[src/rtl/vga_scan_out.sv]
`default_nettype none
// ----------------------------------------------------------------------------
// vga_scan_out: pixel FIFO, raster timing and SOF-aligned VGA DAC output stage.
// Revision 1.0
// ----------------------------------------------------------------------------
module vga_scan_out #(
  parameter int H_ACTIVE   = 640,
  parameter int H_FP       = 16,
  parameter int H_SYNC     = 96,
  parameter int H_BP       = 48,
  parameter int V_ACTIVE   = 480,
  parameter int V_FP       = 10,
  parameter int V_SYNC     = 2,
  parameter int V_BP       = 33,
  parameter int FIFO_DEPTH = 16
) (
  input  logic        clk,
  input  logic        reset_n,
  input  logic [23:0] pix_data,
  input  logic        pix_sof,
  input  logic        pix_valid,
  output logic        pix_ready,
  output logic [7:0]  vga_r,
  output logic [7:0]  vga_g,
  output logic [7:0]  vga_b,
  output logic        vga_hs,
  output logic        vga_vs,
  output logic        vga_blank_n,
  output logic        vga_sync_n,
  output logic        frame_start,
  output logic        underflow,
  input  logic        underflow_clr
);

  localparam int H_TOTAL = H_ACTIVE + H_FP + H_SYNC + H_BP;
  localparam int V_TOTAL = V_ACTIVE + V_FP + V_SYNC + V_BP;
  localparam int HW      = $clog2(H_TOTAL);
  localparam int VW      = $clog2(V_TOTAL);
  localparam int AW      = $clog2(FIFO_DEPTH);
  localparam int CW      = AW + 1;

  localparam logic [HW-1:0] H_LAST   = HW'(H_TOTAL - 1);
  localparam logic [HW-1:0] H_ACT    = HW'(H_ACTIVE);
  localparam logic [HW-1:0] HS_BEGIN = HW'(H_ACTIVE + H_FP);
  localparam logic [HW-1:0] HS_END   = HW'(H_ACTIVE + H_FP + H_SYNC);
  localparam logic [VW-1:0] V_LAST   = VW'(V_TOTAL - 1);
  localparam logic [VW-1:0] V_ACT    = VW'(V_ACTIVE);
  localparam logic [VW-1:0] VS_BEGIN = VW'(V_ACTIVE + V_FP);
  localparam logic [VW-1:0] VS_END   = VW'(V_ACTIVE + V_FP + V_SYNC);
  localparam logic [CW-1:0] DEPTH_C  = CW'(FIFO_DEPTH);

  typedef enum logic [0:0] {
    SYNC = 1'b0,
    RUN  = 1'b1
  } state_t;

  // Raster counters
  logic [HW-1:0] h_cnt;
  logic [VW-1:0] v_cnt;
  logic          h_wrap;
  logic          active;
  logic          origin;
  logic          hs_zone;
  logic          vs_zone;

  assign h_wrap  = (h_cnt == H_LAST);
  assign active  = (h_cnt < H_ACT) && (v_cnt < V_ACT);
  assign origin  = (h_cnt == '0) && (v_cnt == '0);
  assign hs_zone = (h_cnt >= HS_BEGIN) && (h_cnt < HS_END);
  assign vs_zone = (v_cnt >= VS_BEGIN) && (v_cnt < VS_END);

  always_ff @(posedge clk or negedge reset_n) begin
    if (!reset_n) begin
      h_cnt <= '0;
      v_cnt <= '0;
    end else begin
      h_cnt <= h_wrap ? '0 : h_cnt + 1'b1;
      if (h_wrap) begin
        v_cnt <= (v_cnt == V_LAST) ? '0 : v_cnt + 1'b1;
      end
    end
  end

  // Pixel FIFO, entries are {sof, rgb}
  logic [24:0]   mem [FIFO_DEPTH];
  logic [AW-1:0] wr_ptr;
  logic [AW-1:0] rd_ptr;
  logic [CW-1:0] count;
  logic [CW-1:0] count_nxt;
  logic          push;
  logic          pop;
  logic          empty;
  logic [24:0]   head;

  assign push  = pix_valid && pix_ready;
  assign empty = (count == '0);
  assign head  = mem[rd_ptr];

  always_comb begin
    count_nxt = count;
    if (push && !pop) begin
      count_nxt = count + 1'b1;
    end else if (pop && !push) begin
      count_nxt = count - 1'b1;
    end
  end

  always_ff @(posedge clk) begin
    if (push) begin
      mem[wr_ptr] <= {pix_sof, pix_data};
    end
  end

  // Ready is registered so it sits low through reset and never sees a same-cycle pop
  always_ff @(posedge clk or negedge reset_n) begin
    if (!reset_n) begin
      wr_ptr    <= '0;
      rd_ptr    <= '0;
      count     <= '0;
      pix_ready <= 1'b0;
    end else begin
      if (push) begin
        wr_ptr <= wr_ptr + 1'b1;
      end
      if (pop) begin
        rd_ptr <= rd_ptr + 1'b1;
      end
      count     <= count_nxt;
      pix_ready <= (count_nxt != DEPTH_C);
    end
  end

  // Frame alignment state machine
  state_t state;
  state_t state_nxt;
  logic   show;
  logic   err;

  always_ff @(posedge clk or negedge reset_n) begin
    if (!reset_n) begin
      state <= SYNC;
    end else begin
      state <= state_nxt;
    end
  end

  always_comb begin
    state_nxt = state;
    pop       = 1'b0;
    show      = 1'b0;
    err       = 1'b0;
    case (state)
      SYNC: begin
        if (!empty) begin
          if (!head[24]) begin
            pop = 1'b1;
          end else if (origin) begin
            pop       = 1'b1;
            show      = 1'b1;
            state_nxt = RUN;
          end
        end
      end
      RUN: begin
        if (active) begin
          // A misplaced or missing sof stays in the FIFO to realign the next frame
          if (empty || (head[24] != origin)) begin
            err       = 1'b1;
            state_nxt = SYNC;
          end else begin
            pop  = 1'b1;
            show = 1'b1;
          end
        end
      end
      default: state_nxt = SYNC;
    endcase
  end

  // Output register stage
  always_ff @(posedge clk or negedge reset_n) begin
    if (!reset_n) begin
      vga_r       <= '0;
      vga_g       <= '0;
      vga_b       <= '0;
      vga_hs      <= 1'b1;
      vga_vs      <= 1'b1;
      vga_blank_n <= 1'b0;
      frame_start <= 1'b0;
      underflow   <= 1'b0;
    end else begin
      {vga_r, vga_g, vga_b} <= show ? head[23:0] : 24'h000000;
      vga_hs      <= !hs_zone;
      vga_vs      <= !vs_zone;
      vga_blank_n <= active;
      frame_start <= origin;
      if (err) begin
        underflow <= 1'b1;
      end else if (underflow_clr) begin
        underflow <= 1'b0;
      end
    end
  end

  assign vga_sync_n = 1'b0;

endmodule
`default_nettype wire

[config.mk]
export PLATFORM = asap7
export DESIGN_NAME = vga_scan_out
export DESIGN_NICKNAME = d
export VERILOG_FILES = /design/src/rtl/vga_scan_out.sv
export SDC_FILE = /design/constraint.sdc
export NUM_CORES = 1
export LEC_CHECK = 0
export ABC_AREA = 1
export BUFFER_PORTS_ARGS = -buffer_cell BUFx3_ASAP7_75t_R
export CAP_MARGIN = 15
export CELL_PAD_IN_SITES_DETAIL_PLACEMENT = 0
export CELL_PAD_IN_SITES_GLOBAL_PLACEMENT = 1
export CORE_UTILIZATION = 40
export CORNER = TC
export DETAILED_ROUTE_END_ITERATION = 7
export GPL_TIMING_DRIVEN = 0
export PLACE_DENSITY = 0.77
export SYNTH_ARGS = -nofsm -noshare
export SYNTH_HDL_FRONTEND = slang
export SYNTH_SLANG_ARGS = --single-unit
[constraint.sdc]
# times in ps, capacitances in fF
create_clock -name clk -period 390 [get_ports clk]
set_clock_uncertainty 5 [all_clocks]
set_input_delay 58.5 -clock clk [delete_from_list [all_inputs] [get_ports clk]]
set_output_delay 58.5 -clock clk [all_outputs]
set_load 2 [all_outputs]
==> impl_metrics.env, run 1 <==
export IMPL_status="complete, but fails checks"
export IMPL_violations="setup timing"
export IMPL_track_usage_pct=12.98
export IMPL_layout_drive_gt1_share_pct=23.53
export IMPL_hold_path_class="in2async"
export IMPL_cts_reportedPaths_clkPinSlew_ps=18
export IMPL_viasPerCell=8.265
export IMPL_crit_required_ps=462
export IMPL_grt_pass1_vias=19631
export IMPL_grt_setup_unrepaired="yes"
export IMPL_vias=23019
export IMPL_cp_arrival_ps=486
export IMPL_syn2layout_area_growth_pct=11.82
export IMPL_post_dp_hpwl_mm=6.314
export IMPL_drtAntennaViolNets=0
export IMPL_fmax_ghz=2.421
export IMPL_critPathKind="reg2reg"
export IMPL_syn_inst=2271
export IMPL_multi_input_area_um2=144.1
export IMPL_drv_slew=0
export IMPL_cpMostUsedCell="OAI21x1"
export IMPL_power_density_nw_per_um2=23120
export IMPL_setup_violations=28
export IMPL_synth_cell_area_um2=305.5
export IMPL_fin_ws_ps=-23.05
export IMPL_crit_path_start_kind="flop"
export IMPL_cts_tree="built"
export IMPL_path_cells="BUFx12 > INVx8 > BUFx12f > NOR2x2 > OAI21x1 > AOI21x1 > OAI21x1 > BUFx3 > AOI21x1 > OAI21x1 > OAI21x1 > OAI21x1 > AO21x1 > AOI21x1 > NAND3x2"
export IMPL_grt_pass1_wl_mm=13.23
export IMPL_wl_per_cell_um=3.473
export IMPL_clock_latency_ps=103
export IMPL_drc=0
export IMPL_fin_nets=2538
export IMPL_place_congestion=0.6489
export IMPL_critPathTopFamily="compound AO/OA/AOI/OAI gates"
export IMPL_grt_max_degree=65
export IMPL_clockRootBuffer="BUFx8"
export IMPL_ys_seq_area_share_pct=46.13
export IMPL_slowest_stage="DFFASRHQNx1"
export IMPL_cts_buffers=26
export IMPL_initial_core_util_pct=40.20
export IMPL_yosysWarningCount=1
export IMPL_end_kind="flop"
export IMPL_clk_path_buf_depth=3
export IMPL_dieArea_um2=878.2
export IMPL_final_cells=2785
export IMPL_drv_cap=0
export IMPL_worst_pin_slew_ps=237.6
export IMPL_avgSynthCellArea_um2=0.1345
export IMPL_drtPass1Iterations=4
export IMPL_fin_crit_ps=413.0
export IMPL_seq_area_um2=140.9
export IMPL_n_antenna_cell=0
export IMPL_cts_sinks=464
export IMPL_h_tree_depth=1
export IMPL_core_area_um2=759.9
export IMPL_fp_dieH_um=29.63
export IMPL_die_x_um=29.63
export IMPL_slew_headroom_pct=25.74
export IMPL_ios=60
export IMPL_hold_viol_final=0
export IMPL_row_count=102
export IMPL_drt_iter0_markers=659
export IMPL_drt_total_wl_mm=9.671
export IMPL_timing_final_crit_share_pct=105.9
export IMPL_max_vdd_ir_drop_mv=8.872
export IMPL_tns_ps=-397.5
export IMPL_dp_cells=2648
export IMPL_path_buf_inv=4
export IMPL_cellLeakagePower_uw=0.2665
export IMPL_ys_seq_elements=464
export IMPL_cp_max_fo=7
export IMPL_netlist_cell_type_count=37
export IMPL_overflow=0
export IMPL_filler_cell_count=3727
export IMPL_critical_path_max_stage_delay_ps=61
export IMPL_numPortBuffers=58
Yosys cell counts:
cell,n,area [µm²]
NOR3x1,9,1.443
INVx3,1,0.07290
DFFHQNx1,400,116.6
OR5x1,1,0.1166
TIELOx1,1,0.04374
AND2x2,10,0.8748
NOR2x2,10,1.458
INVx4,1,0.08748
BUFx12f,2,0.5249
AOI21x1,44,5.132
NAND2x1,32,2.799
DFFASRHQNx1,64,24.26
TIEHIx1,1,0.04374
AND3x1,32,2.799
AOI221x1,33,6.736
AND4x1,2,0.2041
OR4x1,4,0.4082
NOR2x1,449,39.28
OA211x2,34,3.966
AO221x1,26,3.791
XOR2x2,22,3.528
OR3x1,38,3.324
INVx1,130,5.686
BUFx2,178,12.98
OAI21x1,33,3.849
AOI211x1,1,0.1750
NAND2x2,5,0.7290
INVx8,1,0.1458
AO21x1,570,49.86
BUFx3,5,0.4374
OA21x2,117,11.94
INVx2,3,0.1750
OAI22x1,1,0.1458
AND5x1,1,0.1166
BUFx6f,3,0.4374
NAND3x1,6,0.9623
NAND3x2,1,0.2916
layout by cell type (no fill, tap or decap), drive strengths merged:
cell       count
OAI22          1
OA211         34
AO21         570
OR5            1
OR4            4
AO221         26
DFFHQN       400
AND5           1
DFFASRHQN     64
NOR2         459
AND3          32
OR3           38
OA21         117
AOI221        33
XOR2          22
AND4           2
AND2          10
NAND3          7
TIELO          1
CKINVDC        3
AOI211         1
NAND2         37
NOR3           9
OAI21         33
TIEHI         64
AOI21         44
BUF          375
INV          141
what timing repair did:
item	CTS	global route
gates cloned	2	1
hold endpoints to repair	196	1
setup endpoints to repair	29	29
gates resized for setup	13	15
pin swaps	25	15
hold buffers	55	1
setup buffers	21	9
kinds of logic (layout without fill, tap and decap cells):
kind of cell / count (synthesis) / in the layout / share of synthesized area [%]
buffers and inverters: 324 / 519 / 6.725
AND/OR/NAND/NOR: 600 / 600 / 17.94
flip-flops: 464 / 464 / 46.13
XOR/XNOR: 22 / 22 / 1.155
other: 2 / 65 / 0.02864
AO/OA/AOI/OAI: 859 / 859 / 28.02
metrics by stage:
| step | hold WS, ps | setup slack (ps) | total power, µW | cell area [µm²] | util [%] |
|---|---|---|---|---|---|
| global placement | 45.46 | -50.06 | 6546 | 320.8 | 42.21 |
| global route | 1.775 | -36.38 | 8077 | 341.6 | 44.95 |
| CTS | 0.6241 | -20.77 | 7800 | 340.1 | 44.75 |
| detailed placement | 45.84 | -59.02 | 6583 | 320.8 | 42.21 |
| finish | 1.648 | -23.05 | 7898 | 341.6 | 44.95 |
| floorplan | 26.83 | 0.7596 | 5965 | 308.2 | - |
layout make-up:
| class | instances | share of cell area [%] |
|---|---|---|
| buffer | 188 | 4.303 |
| tie | 65 | 0.8324 |
| clock buffer | 40 | 3.325 |
| multi-input combinational | 1481 | 42.19 |
| tap | 256 | 2.186 |
| sequential | 464 | 41.25 |
| timing repair buffer | 147 | 3.628 |
| clock inverter | 8 | 0.4610 |
| inverter | 136 | 1.818 |
state kept, by name, indices dropped and copies added, names as in the netlist, 4 cells and up:
register,cells
rd_ptr,4
vga_b,8
count,5
mem,400
wr_ptr,4
vga_g,8
v_cnt,10
h_cnt,10
vga_r,8
routing by layer:
layer / vias up / wire (µm) / track usage [%] / share of wire [%]
M4: 227 / 1377 / 4.831 / 14
M5: 15 / 336 / 2.740 / 3.5
M6: 5 / 16 / 0.06436 / 0.17
M7: - / 14 / 0.1731 / 0.14
M2: 12796 / 3463 / 30.15 / 36
M1: 8032 / - / - / -
M3: 1944 / 4463 / 25.61 / 46
worst paths after layout:
check	from	to	slack (ps)	cells after the start
setup / recovery	rd_ptr[0]	pix_ready	-23	15
hold / removal	reset_n	v_cnt[1]	2	2
setup reg to reg	rd_ptr[0]	pix_ready	-23	15
hold reg to reg	h_cnt[0]	h_cnt[0]	49	0
max in group asynchronous	reset_n	vga_vs	283	2
min in group clk	underflow_clr	underflow	7	5
power by group:
group / internal, µW / switching (µW) / total [µW]
Sequential: 2580 / 484 / 3060
Clock: 634 / 536 / 1170
Combinational: 1770 / 1900 / 3660
Total: 4980 / 2920 / 7900
(Power assumes the default switching activity.)
==> run 2: changes to the inputs <==
--- a/config.mk
+++ b/config.mk
@@ -10,11 +10,11 @@
 export CAP_MARGIN = 15
 export CELL_PAD_IN_SITES_DETAIL_PLACEMENT = 0
 export CELL_PAD_IN_SITES_GLOBAL_PLACEMENT = 1
-export CORE_UTILIZATION = 40
+export CORE_UTILIZATION = 46
 export CORNER = TC
 export DETAILED_ROUTE_END_ITERATION = 7
 export GPL_TIMING_DRIVEN = 0
-export PLACE_DENSITY = 0.77
+export PLACE_DENSITY = 0.85
 export SYNTH_ARGS = -nofsm -noshare
 export SYNTH_HDL_FRONTEND = slang
 export SYNTH_SLANG_ARGS = --single-unit
==> impl_metrics.env, run 2 (same netlist as run 1, synthesis figures left out) <==
export IMPL_layout_drive_gt1_share_pct=23.34
export IMPL_dieArea_um2=771.1
export IMPL_reg_largest_list="mem x400, h_cnt x10, v_cnt x10"
export IMPL_h_tree_depth=1
export IMPL_worst_pin_slew_ps=254.0
export IMPL_grt_setup_unrepaired="yes"
export IMPL_layout_commonest_cell="AO21x1"
export IMPL_initial_core_util_pct=46.33
export IMPL_cellLeakagePower_uw=0.2670
export IMPL_syn2layout_area_growth_pct=11.49
export IMPL_clockRootBuffer="BUFx8"
export IMPL_fp_dieH_um=27.77
export IMPL_core_area_um2=659.3
export IMPL_cpMostUsedCell="OAI21x1"
export IMPL_hold_ws_ps=-1.823
export IMPL_fmax_ghz=2.501
export IMPL_numPortBuffers=58
export IMPL_clk_path_buf_depth=3
export IMPL_cp_arrival_ps=479
export IMPL_die_x_um=27.77
export IMPL_cts_reportedPaths_clkPinSlew_ps=19
export IMPL_critical_path_max_stage_delay_ps=61
export IMPL_grt_pass1_vias=19795
export IMPL_clock_latency_ps=101
export IMPL_drtPass1Iterations=6
export IMPL_max_vdd_ir_drop_mv=7.250
export IMPL_fin_ws_ps=-9.920
export IMPL_final_cells=2762
export IMPL_slowest_stage="DFFASRHQNx1"
export IMPL_cts_tree="built"
export IMPL_violations="hold timing, setup timing"
export IMPL_setup_violations=8
export IMPL_hold_path_class="in2async"
export IMPL_utilization_pct=51.65
export IMPL_wl_per_cell_um=3.394
export IMPL_place_congestion=0.6282
export IMPL_cts_buffers=25
export IMPL_viasPerCell=8.360
export IMPL_dp_cells=2630
export IMPL_layout_common_cells="AO21x1 (570), NOR2x1 (448), DFFHQNx1 (400)"
export IMPL_grt_max_degree=64
export IMPL_hold_viol_final=1
export IMPL_post_dp_hpwl_mm=6.090
export IMPL_drt_iter0_markers=592
export IMPL_ios=60
export IMPL_row_count=95
export IMPL_largest_reg_flops=400
export IMPL_fin_nets=2534
export IMPL_fin_crit_ps=399.9
export IMPL_critPathKind="reg2reg"
export IMPL_overflow=0
export IMPL_drtAntennaViolNets=0
export IMPL_end_kind="flop"
export IMPL_crit_path_start_kind="flop"
export IMPL_regMostFlops="mem"
export IMPL_timing_final_crit_share_pct=102.5
export IMPL_cts_sinks=464
export IMPL_n_antenna_cell=0
export IMPL_drv_slew=0
export IMPL_track_usage_pct=14.22
export IMPL_crit_required_ps=469
export IMPL_vias=23091
export IMPL_dpl_worst_slack_ps=-47.10
export IMPL_drt_total_wl_mm=9.373
export IMPL_grt_pass1_wl_mm=12.96
export IMPL_path_cells="BUFx12 > INVx8 > BUFx6f > NOR2x1 > OAI21x1 > AOI21x1 > OAI21x1 > BUFx3 > AOI21x1 > OAI21x1 > OAI21x1 > OAI21x1 > AO21x1 > AOI21x1 > NAND3x2"
export IMPL_drc=0
export IMPL_cp_max_fo=7
export IMPL_drv_cap=0
export IMPL_power_density_nw_per_um2=23130
export IMPL_slew_headroom_pct=20.64
export IMPL_status="complete, but fails checks"
[run 2: changes by cell type in the layout (fill, tap and decap cells not counted), sizes merged]
cell     before  now
BUF         375  371
CKINVDC       3    1
INV         141  142
[run 2: cell type report]
class | count | area [µm²]
flip-flops and latches | 464 | 140.9
well taps | 238 | 6.940
repair buffers | 144 | 12.33
clock inverters | 7 | 0.9477
tie cells | 65 | 2.843
clock buffers | 39 | 11.49
plain buffers | 188 | 14.83
inverters | 136 | 6.211
multi-input cells | 1481 | 144.1
fillers | 3278 | 318.7
[run 2: final timing paths]
kind	start	endpoint	slack, ps	cells past startpoint
setup / recovery	rd_ptr[0]	pix_ready	-10	15
hold / removal	reset_n	vga_r[2]	-2	2
setup reg to reg	rd_ptr[0]	pix_ready	-10	15
hold reg to reg	h_cnt[0]	h_cnt[0]	48	0
max in group asynchronous	reset_n	vga_vs	257	2
min in group clk	underflow_clr	underflow	10	5
[run 2: metal layers]
layer  track usage, %  up-vias  routed length, µm
M4              5.084      255               1554
M6                  0        2                  7
M7             0.1089        -                  8
M1                  -     8023                  -
M3              28.20     2179               4347
M5              2.993       10                289
M2              33.29    12622               3166
[run 2: worst max-delay path: cells and delay by family, from the launching register on]
kind	cells	cell delay, ps
compound gates	9	194
buf+inv	4	90
flops	1	61
simple gates	2	29
[run 2: where the power goes]
group	internal [µW]	total (µW)	switching (µW)
Sequential	2580	3070	488
Combinational	1760	3650	1890
Clock	640	1160	525
Total	4980	7880	2900
[run 2: timing repair]
item                                    in CTS  in global routing
hold buffers                                58                  0
endpoints found under the hold margin      164                  0
cloned                                       1                  2
endpoints found under the setup margin      29                 30
pin swaps                                   24                 14
setup buffers                               14                 11
gates resized for setup                     12                 18
[run 2: metrics by stage]
stage | instance area (µm²) | TNS, ps | hold slack [ps] | total power, µW
finish | 340.6 | -29.12 | -1.823 | 7879
CTS | 338.5 | -25.54 | 4.483 | 7760
detailed placement | 320.2 | -880.0 | 45.84 | 6569
global route | 340.6 | -217.3 | 3.229 | 8035
floorplan | 308.2 | 0 | 26.83 | 5965
global placement | 320.2 | -691.1 | 45.62 | 6526
==> run 3: changes to the inputs <==
--- a/config.mk
+++ b/config.mk
@@ -14,6 +14,7 @@
 export CORNER = TC
 export DETAILED_ROUTE_END_ITERATION = 7
 export GPL_TIMING_DRIVEN = 0
+export MAX_ROUTING_LAYER = M5
 export PLACE_DENSITY = 0.85
 export SYNTH_ARGS = -nofsm -noshare
 export SYNTH_HDL_FRONTEND = slang
==> impl_metrics.env, run 3 (same netlist as run 1, synthesis figures left out) <==
export IMPL_status="complete, but fails checks"
export IMPL_violations="hold timing, setup timing"
export IMPL_clock_latency_ps=101
export IMPL_end_kind="flop"
export IMPL_cts_buffers=25
export IMPL_core_area_um2=659.3
export IMPL_post_dp_hpwl_mm=6.090
export IMPL_final_area_um2=340.5
export IMPL_critPathKind="reg2reg"
export IMPL_dieArea_um2=771.1
export IMPL_dpl_cell_area_um2=320.2
export IMPL_drv_cap=0
export IMPL_drc=0
export IMPL_reg_largest_list="mem x400, h_cnt x10, v_cnt x10"
export IMPL_clk_path_buf_depth=3
export IMPL_setup_violations=10
export IMPL_vias=23144
export IMPL_cp_max_fo=6
export IMPL_drv_slew=0
export IMPL_track_usage_pct=18.53
export IMPL_viasPerCell=8.373
export IMPL_drtPass1Iterations=4
export IMPL_worst_pin_slew_ps=251.8
export IMPL_largest_reg_flops=400
export IMPL_cellLeakagePower_uw=0.2667
export IMPL_crit_path_start_kind="flop"
export IMPL_fin_nets=2536
export IMPL_cts_reportedPaths_clkPinSlew_ps=18
export IMPL_grt_setup_unrepaired="yes"
export IMPL_grt_pass1_vias=19696
export IMPL_crit_required_ps=470
export IMPL_rrSetupSlack_ps=-9
export IMPL_hold_path_class="in2async"
export IMPL_ios=60
export IMPL_utilization_pct=51.65
export IMPL_wl_per_cell_um=3.398
export IMPL_overflow=0
export IMPL_layout_commonest_cell="AO21x1"
export IMPL_syn2layout_area_growth_pct=11.48
export IMPL_wl_m4_mm=1.502
export IMPL_grt_max_degree=64
export IMPL_die_x_um=27.77
export IMPL_wl_m3_mm=4.392
export IMPL_numPortBuffers=58
export IMPL_cts_sinks=464
export IMPL_initial_core_util_pct=46.33
export IMPL_n_antenna_cell=0
export IMPL_row_count=95
export IMPL_wl_m2_mm=3.237
export IMPL_max_vdd_ir_drop_mv=7.340
export IMPL_drt_iter0_markers=553
export IMPL_drtAntennaViolNets=0
export IMPL_cp_arrival_ps=479
export IMPL_layout_drive_gt1_share_pct=23.40
export IMPL_slew_headroom_pct=21.30
export IMPL_timing_final_crit_share_pct=102.2
export IMPL_fin_ws_ps=-8.529
export IMPL_fin_crit_ps=398.5
export IMPL_hold_viol_final=1
export IMPL_place_congestion=0.7118
export IMPL_clockRootBuffer="BUFx8"
export IMPL_layout_common_cells="AO21x1 (570), NOR2x1 (448), DFFHQNx1 (400)"
export IMPL_fmax_ghz=2.509
export IMPL_grt_pass1_wl_mm=12.97
export IMPL_hold_ws_ps=-1.117
export IMPL_h_tree_depth=1
export IMPL_regMostFlops="mem"
export IMPL_dpl_worst_slack_ps=-47.22
export IMPL_power_density_nw_per_um2=23150
export IMPL_fp_dieH_um=27.77
export IMPL_drt_total_wl_mm=9.393
export IMPL_cts_tree="built"
export IMPL_total_power_uw=7882
## run 3: changes by cell type in the layout (fill, tap and decap cells not counted), sizes merged
| cell | delta |
|---|---|
| BUF | +2 |
## run 3: layout make-up
| cell class | instances | area, µm² |
|---|---|---|
| clock buffer | 39 | 11.49 |
| tie | 65 | 2.843 |
| multi-input combinational | 1481 | 144.1 |
| buffer | 188 | 14.74 |
| clock inverter | 7 | 0.9477 |
| inverter | 136 | 6.211 |
| fill | 3281 | 318.8 |
| timing repair buffer | 146 | 12.39 |
| sequential | 464 | 140.9 |
| tap | 238 | 6.940 |
## run 3: worst max-delay path, cell delays in order (launching register included)
cell	delay [ps]
DFFASRHQNx1	61
BUFx12	33
INVx8	11
BUFx6f	20
NOR2x1	12
OAI21x1	17
AOI21x1	14
OAI21x1	28
BUFx3	26
AOI21x1	11
OAI21x1	26
OAI21x1	27
OAI21x1	25
AO21x1	29
AOI21x1	19
NAND3x2	17
## run 3: where the power goes
part / internal [µW] / switching, µW / total, µW
Clock: 640 / 523 / 1160
Sequential: 2580 / 488 / 3070
Combinational: 1760 / 1890 / 3650
## run 3: what timing repair did
| item | in CTS | in global routing |
|---|---|---|
| setup buffers | 14 | 13 |
| gates resized for setup | 12 | 18 |
| gates cloned | 1 | 2 |
| pin swaps | 24 | 15 |
| endpoints found under the setup margin | 29 | 30 |
| hold endpoints to repair | 164 | 0 |
| hold buffers | 58 | 0 |
## run 3: path summary, 6_finish.rpt
check,startpoint,endpoint,cells after the start
worst max register to register,rd_ptr[0],pix_ready,15
worst min-delay path,reset_n,vga_r[2],2
max in group asynchronous,reset_n,vga_vs,2
worst min register to register,h_cnt[0],h_cnt[0],0
worst max-delay path,rd_ptr[0],pix_ready,15
min in group clk,underflow_clr,underflow,5
## run 3: per-stage QoR
stage | instances | TNS (ps)
2_1_floorplan | 2334 | 0
3_5_place_dp | 2630 | -882.7
3_3_place_gp | 2630 | -693.5
5_1_grt | 2764 | -161.3
6_report | 2764 | -28.57
4_1_cts | 2749 | -26.10
## run 3: metal layers
metal  global-route usage [%]  share of wire (%)  vias to the layer above
M1                          -                  -                     8027
M2                      33.39                 34                    12734
M3                      28.50                 47                     2171
M4                      5.029                 16                      212
M5                      2.624                2.8                        0
M6                          -                  0                        0
M7                          -                  0                        -
